File: src/rtl/mat_vec_pkg.sv
// Shared definitions for the streaming matrix-vector multiplier: FSM encoding
// and the result-width rule used by the top and its dot-product lanes.
package mat_vec_pkg;

    typedef enum logic [1:0] {
        ST_IDLE    = 2'd0,
        ST_COMPUTE = 2'd1,
        ST_DONE    = 2'd2
    } state_e;

    // Wide enough to hold COLS products of two NBITS operands without overflow.
    function automatic int acc_width(input int nbits, input int cols);
        return 2 * nbits + $clog2(cols);
    endfunction

endpackage

File: src/rtl/mat_vec_mult_stream_dot_lane.sv
// Combinational dot product of one matrix row with the vector, signed or
// unsigned operands selected at run time.
module dot_lane
    import mat_vec_pkg::*;
#(
    parameter int COLS  = 4,
    parameter int NBITS = 8,
    parameter int ACC   = acc_width(NBITS, COLS)
) (
    input  logic [COLS*NBITS-1:0] row,
    input  logic [COLS*NBITS-1:0] x,
    input  logic                  sign_mode,
    output logic [ACC-1:0]        dot
);

    localparam int PW = 2 * NBITS + 2;

    logic signed [NBITS:0] a_ext;
    logic signed [NBITS:0] x_ext;
    logic signed [PW-1:0]  prod;
    logic signed [ACC-1:0] sum;

    // One extra bit per operand lets a single signed multiplier serve both
    // modes; the final sum is exact modulo 2^ACC and always fits ACC bits.
    always_comb begin
        a_ext = '0;
        x_ext = '0;
        prod  = '0;
        sum   = '0;
        for (int c = 0; c < COLS; c++) begin
            a_ext = {sign_mode & row[c*NBITS+NBITS-1], row[c*NBITS +: NBITS]};
            x_ext = {sign_mode & x[c*NBITS+NBITS-1],   x[c*NBITS +: NBITS]};
            prod  = a_ext * x_ext;
            sum   = sum + ACC'(prod);
        end
        dot = sum;
    end

endmodule

File: src/rtl/mat_vec_mult_stream.sv
// Streaming matrix-vector multiplier: accepts M and X in one handshake, then
// computes LANES result rows per cycle and presents Y until it is consumed.
module mat_vec_mult_stream
    import mat_vec_pkg::*;
#(
    parameter  int ROWS  = 4,
    parameter  int COLS  = 4,
    parameter  int NBITS = 8,
    parameter  int LANES = 2,
    localparam int ACC   = acc_width(NBITS, COLS),
    localparam int GRP   = ROWS / LANES
) (
    input  logic                        clk,
    input  logic                        reset,
    input  logic                        in_valid,
    output logic                        in_ready,
    input  logic [ROWS*COLS*NBITS-1:0]  M,
    input  logic [COLS*NBITS-1:0]       X,
    input  logic                        sign_mode,
    output logic                        out_valid,
    input  logic                        out_ready,
    output logic [ROWS*ACC-1:0]         Y,
    output logic                        busy
);

    localparam int GW = (GRP > 1) ? $clog2(GRP) : 1;
    localparam int RW = COLS * NBITS;

    generate
        if ((LANES < 1) || (ROWS % LANES != 0)) begin : g_bad_lanes
            $error("mat_vec_mult_stream: ROWS must be a positive multiple of LANES");
        end
    endgenerate

    state_e                      state_q, state_d;
    logic [GW-1:0]               grp_q, grp_d;
    logic [ROWS*COLS*NBITS-1:0]  m_q, m_d;
    logic [COLS*NBITS-1:0]       x_q, x_d;
    logic                        sm_q, sm_d;
    logic [ROWS*ACC-1:0]         y_q, y_d;

    logic [LANES-1:0][RW-1:0]    lane_row;
    logic [LANES-1:0][ACC-1:0]   lane_dot;
    int                          base;

    // Rows for the current group are picked out of the held matrix by index.
    always_comb begin
        base = int'(grp_q) * LANES;
        for (int l = 0; l < LANES; l++) begin
            lane_row[l] = m_q[(base + l) * RW +: RW];
        end
    end

    for (genvar l = 0; l < LANES; l++) begin : g_lane
        dot_lane #(
            .COLS  (COLS),
            .NBITS (NBITS),
            .ACC   (ACC)
        ) u_dot_lane (
            .row       (lane_row[l]),
            .x         (x_q),
            .sign_mode (sm_q),
            .dot       (lane_dot[l])
        );
    end

    always_comb begin
        state_d = state_q;
        grp_d   = grp_q;
        m_d     = m_q;
        x_d     = x_q;
        sm_d    = sm_q;
        y_d     = y_q;
        case (state_q)
            ST_IDLE: begin
                if (in_valid) begin
                    m_d     = M;
                    x_d     = X;
                    sm_d    = sign_mode;
                    grp_d   = '0;
                    state_d = ST_COMPUTE;
                end
            end
            ST_COMPUTE: begin
                for (int l = 0; l < LANES; l++) begin
                    y_d[(base + l) * ACC +: ACC] = lane_dot[l];
                end
                if (grp_q == GW'(GRP - 1)) begin
                    state_d = ST_DONE;
                end else begin
                    grp_d = grp_q + 1'b1;
                end
            end
            ST_DONE: begin
                // Returning to IDLE first keeps a new accept out of the handshake cycle.
                if (out_ready) begin
                    state_d = ST_IDLE;
                end
            end
            default: state_d = ST_IDLE;
        endcase
    end

    always_ff @(posedge clk) begin
        if (reset) begin
            state_q <= ST_IDLE;
            grp_q   <= '0;
            y_q     <= '0;
        end else begin
            state_q <= state_d;
            grp_q   <= grp_d;
            y_q     <= y_d;
        end
    end

    // Operand holding registers only matter after an accept, so they need no reset.
    always_ff @(posedge clk) begin
        m_q  <= m_d;
        x_q  <= x_d;
        sm_q <= sm_d;
    end

    assign in_ready  = (state_q == ST_IDLE);
    assign out_valid = (state_q == ST_DONE);
    assign busy      = (state_q != ST_IDLE);
    assign Y         = y_q;

endmodule

File: config.mk
export PLATFORM = ihp-sg13g2
export DESIGN_NAME = mat_vec_mult_stream
export DESIGN_NICKNAME = d
export VERILOG_FILES = /design/src/rtl/mat_vec_pkg.sv /design/src/rtl/mat_vec_mult_stream_dot_lane.sv /design/src/rtl/mat_vec_mult_stream.sv
export SDC_FILE = /design/constraint.sdc
export NUM_CORES = 2
export LEC_CHECK = 0
export BUFFER_PORTS_ARGS = -buffer_cell sg13g2_buf_2
export CORE_ASPECT_RATIO = 0.5
export CORE_MARGIN = 35
export CORE_UTILIZATION = 45
export DETAILED_ROUTE_END_ITERATION = 8
export PLACE_DENSITY = 0.59
export SLEW_MARGIN = 20
export SYNTH_ARGS = -nofsm -noshare
export SYNTH_HDL_FRONTEND = slang
export SYNTH_SLANG_ARGS = --single-unit
File: constraint.sdc
create_clock -name clk -period 8.1 [get_ports clk]
set_input_delay 0.81 -clock clk [delete_from_list [all_inputs] [get_ports clk]]
set_output_delay 0.81 -clock clk [all_outputs]
set_load 0.05 [all_outputs]
==> qor.txt <==
Die Y -> 373 um
RD Place Congestion -> 0.551
Min-Delay Path Class -> reg2reg
total wire length -> 228 mm
CP max-delay cell -> dfrbpq_1
Vias/cell -> 6.54
final setup fails -> 0
Seq/Total Area, Yosys -> 14.0%
Core Area -> 181000 um^2
Netlist Area Pre-Place -> 82400 um^2
Fmax achieved -> 165 MHz
DR pass1 iterations -> 8
post_cts resized -> 0
RSZ-0062 raised after global routing -> no
post-route ant nets -> 0
postcts setup bufs -> 0
number of hold buffers added after cts -> 0
Longest Clk Path Bufs -> 3
Syn Inst Count -> 6981
tapcell count -> 0
largest stage delay on the critical path -> 360 ps
largest cells by area after synthesis -> xnor2_1 16%, dfrbpq_1 14%, nand2_1 8.5%, o21ai_1 6.8%, mux2_1 5.9%
Crit Path Max Fanout -> 8
Syn Area/Cell -> 11.8 um^2
Max H-tree Level -> 3
most frequent cells in the layout -> 964 x nand2_1, 935 x xnor2_1, 618 x o21ai_1
Worst-Skew Late Latency -> 310 ps
Nets -> 7325
hpwl dp -> 199 mm
Worst Path Arrival -> 6240 ps
GRT Util Overall -> 11.3%
Num CTS Buffers -> 39
TritonCTS clock tree -> built
total negative setup slack -> 0 ps
Setup Skew -> 24.9 ps
I/O pins -> 240
diode count -> 0
vias in the first global route -> 44300
IO buf count -> 239
post-synth cell types -> 44
Crit. End Element -> flop
WS Path Type -> reg2reg
Worst Max-Slew Pin Slew -> 688 ps
Hold Fails Final Rpt -> 0
status -> completed
share of post-route cells with drive strength above 1 -> 4.86%
WL/cell -> 31.9 um
max_slew headroom -> 72.5%
count of pins over their slew limit -> 0
Overflow after GRT -> 0
flops & latches, synth -> 236
Synth top area share -> 16.5%
Die Width -> 675 um
WP data required -> 8280 ps
first-pass GRT wire length -> 327 mm
initial antenna violation count -> 0
Synth area leader -> xnor2_1
period utilisation layout -> 74.7%
pins over their fanout limit -> 0
clk sinks -> 236
FP Rows -> 79
largest net degree at the start of global routing -> 9
detailed-route DRC error count -> 0
Main synth FF type -> dfrbpq_1
layout overhead on the synthesized area -> 0.661%
Yosys warning count -> 1
crit start category -> flop
iteration-0 DRC count of the detailed router -> 3120
fin crit period -> 6050 ps
maxcap violations -> 0
Initial Util -> 45.6%
commonest non-fill, non-tap cell in the layout -> nand2_1
DIE AREA -> 252000 um^2
Vias -> 46900
CTS clk-pin slew, worst paths -> 30 ps
Clock Root Buffer -> buf_16
-- kinds of logic after synthesis --
logic type	share of synthesized area, %
AND/OR/NAND/NOR	28.4
AO/OA/AOI/OAI	19.2
XOR/XNOR	21.1
multiplexers	5.98
other	0.00881
buffers and inverters	11.3
flip-flops	14.0
-- synth_stat cells, types with 56 or more instances --
cell type,instances
a21o_1,158
a21oi_1,513
a221oi_1,101
a22oi_1,162
and2_1,193
buf_1,395
buf_2,211
buf_4,110
buf_8,56
dfrbpq_1,236
inv_1,142
mux2_1,266
nand2_1,964
nand2b_1,169
nand3_1,180
nand4_1,103
nor2_1,563
nor2b_1,123
nor3_1,117
o21ai_1,618
or2_1,120
or3_1,67
xnor2_1,935
xor2_1,264
-- metal layers --
layer | GRT usage, % | up-vias | routed length (um)
Metal5 | 0.184 | - | 1490
Metal1 | - | 23500 | -
Metal2 | 22.9 | 21600 | 96500
Metal4 | 0.364 | 72 | 10900
Metal3 | 21.6 | 1707 | 119000
-- cell type report --
type	count	area (um^2)
clock buffers	42	1880
clock inverters	1	5.44
fillers	11400	97700
inverters	145	795
multi-input cells	5809	61500
flip-flops and latches	236	11600
tie cells	236	1710
repair buffers	693	5460
-- worst paths after layout --
check / startpoint / endpoint / slack (ps) / cells after the start
setup / recovery: grp_q / Y[34] / 2050 / 31
hold / removal: Y[22] / Y[22] / 300 / 2
setup reg to reg: grp_q / Y[34] / 2050 / 31
hold reg to reg: Y[22] / Y[22] / 300 / 2
-- flip-flops by register name, summed over array words and instances (netlist names) --
signal   flops
grp_q        1
sm_q         1
Y           72
x_q         32
state_q      2
m_q        128
-- per-stage QoR --
| stage | instances | worst slack (ps) | hold slack (ps) | util [%] | area, um^2 |
|---|---|---|---|---|---|
| after detailed placement | 7119 | 2160 | 290 | 44.9 | 81100 |
| after global routing | 7162 | 1620 | 312 | 45.9 | 82900 |
| final | 7162 | 2050 | 297 | 45.9 | 82900 |
| after CTS | 7162 | 2230 | 298 | 45.9 | 82900 |
| after floorplan | 7216 | 3600 | 299 | - | 84100 |
| after global placement | 7119 | 2310 | 287 | 44.9 | 81100 |
-- worst max-delay path: cells and delay by family, from the launching register on --
kind / cells / cell delay [ps]
AOI/OAI and AO/OA: 12 / 1900
xor gates and xnor gates: 4 / 750
buffers and inverters: 3 / 570
DFF: 1 / 360
muxes: 2 / 440
and+or+nand+nor: 10 / 1910
Power is not shown: default switching activity piles up to over one toggle a cycle in this logic, so the estimate is an artifact.
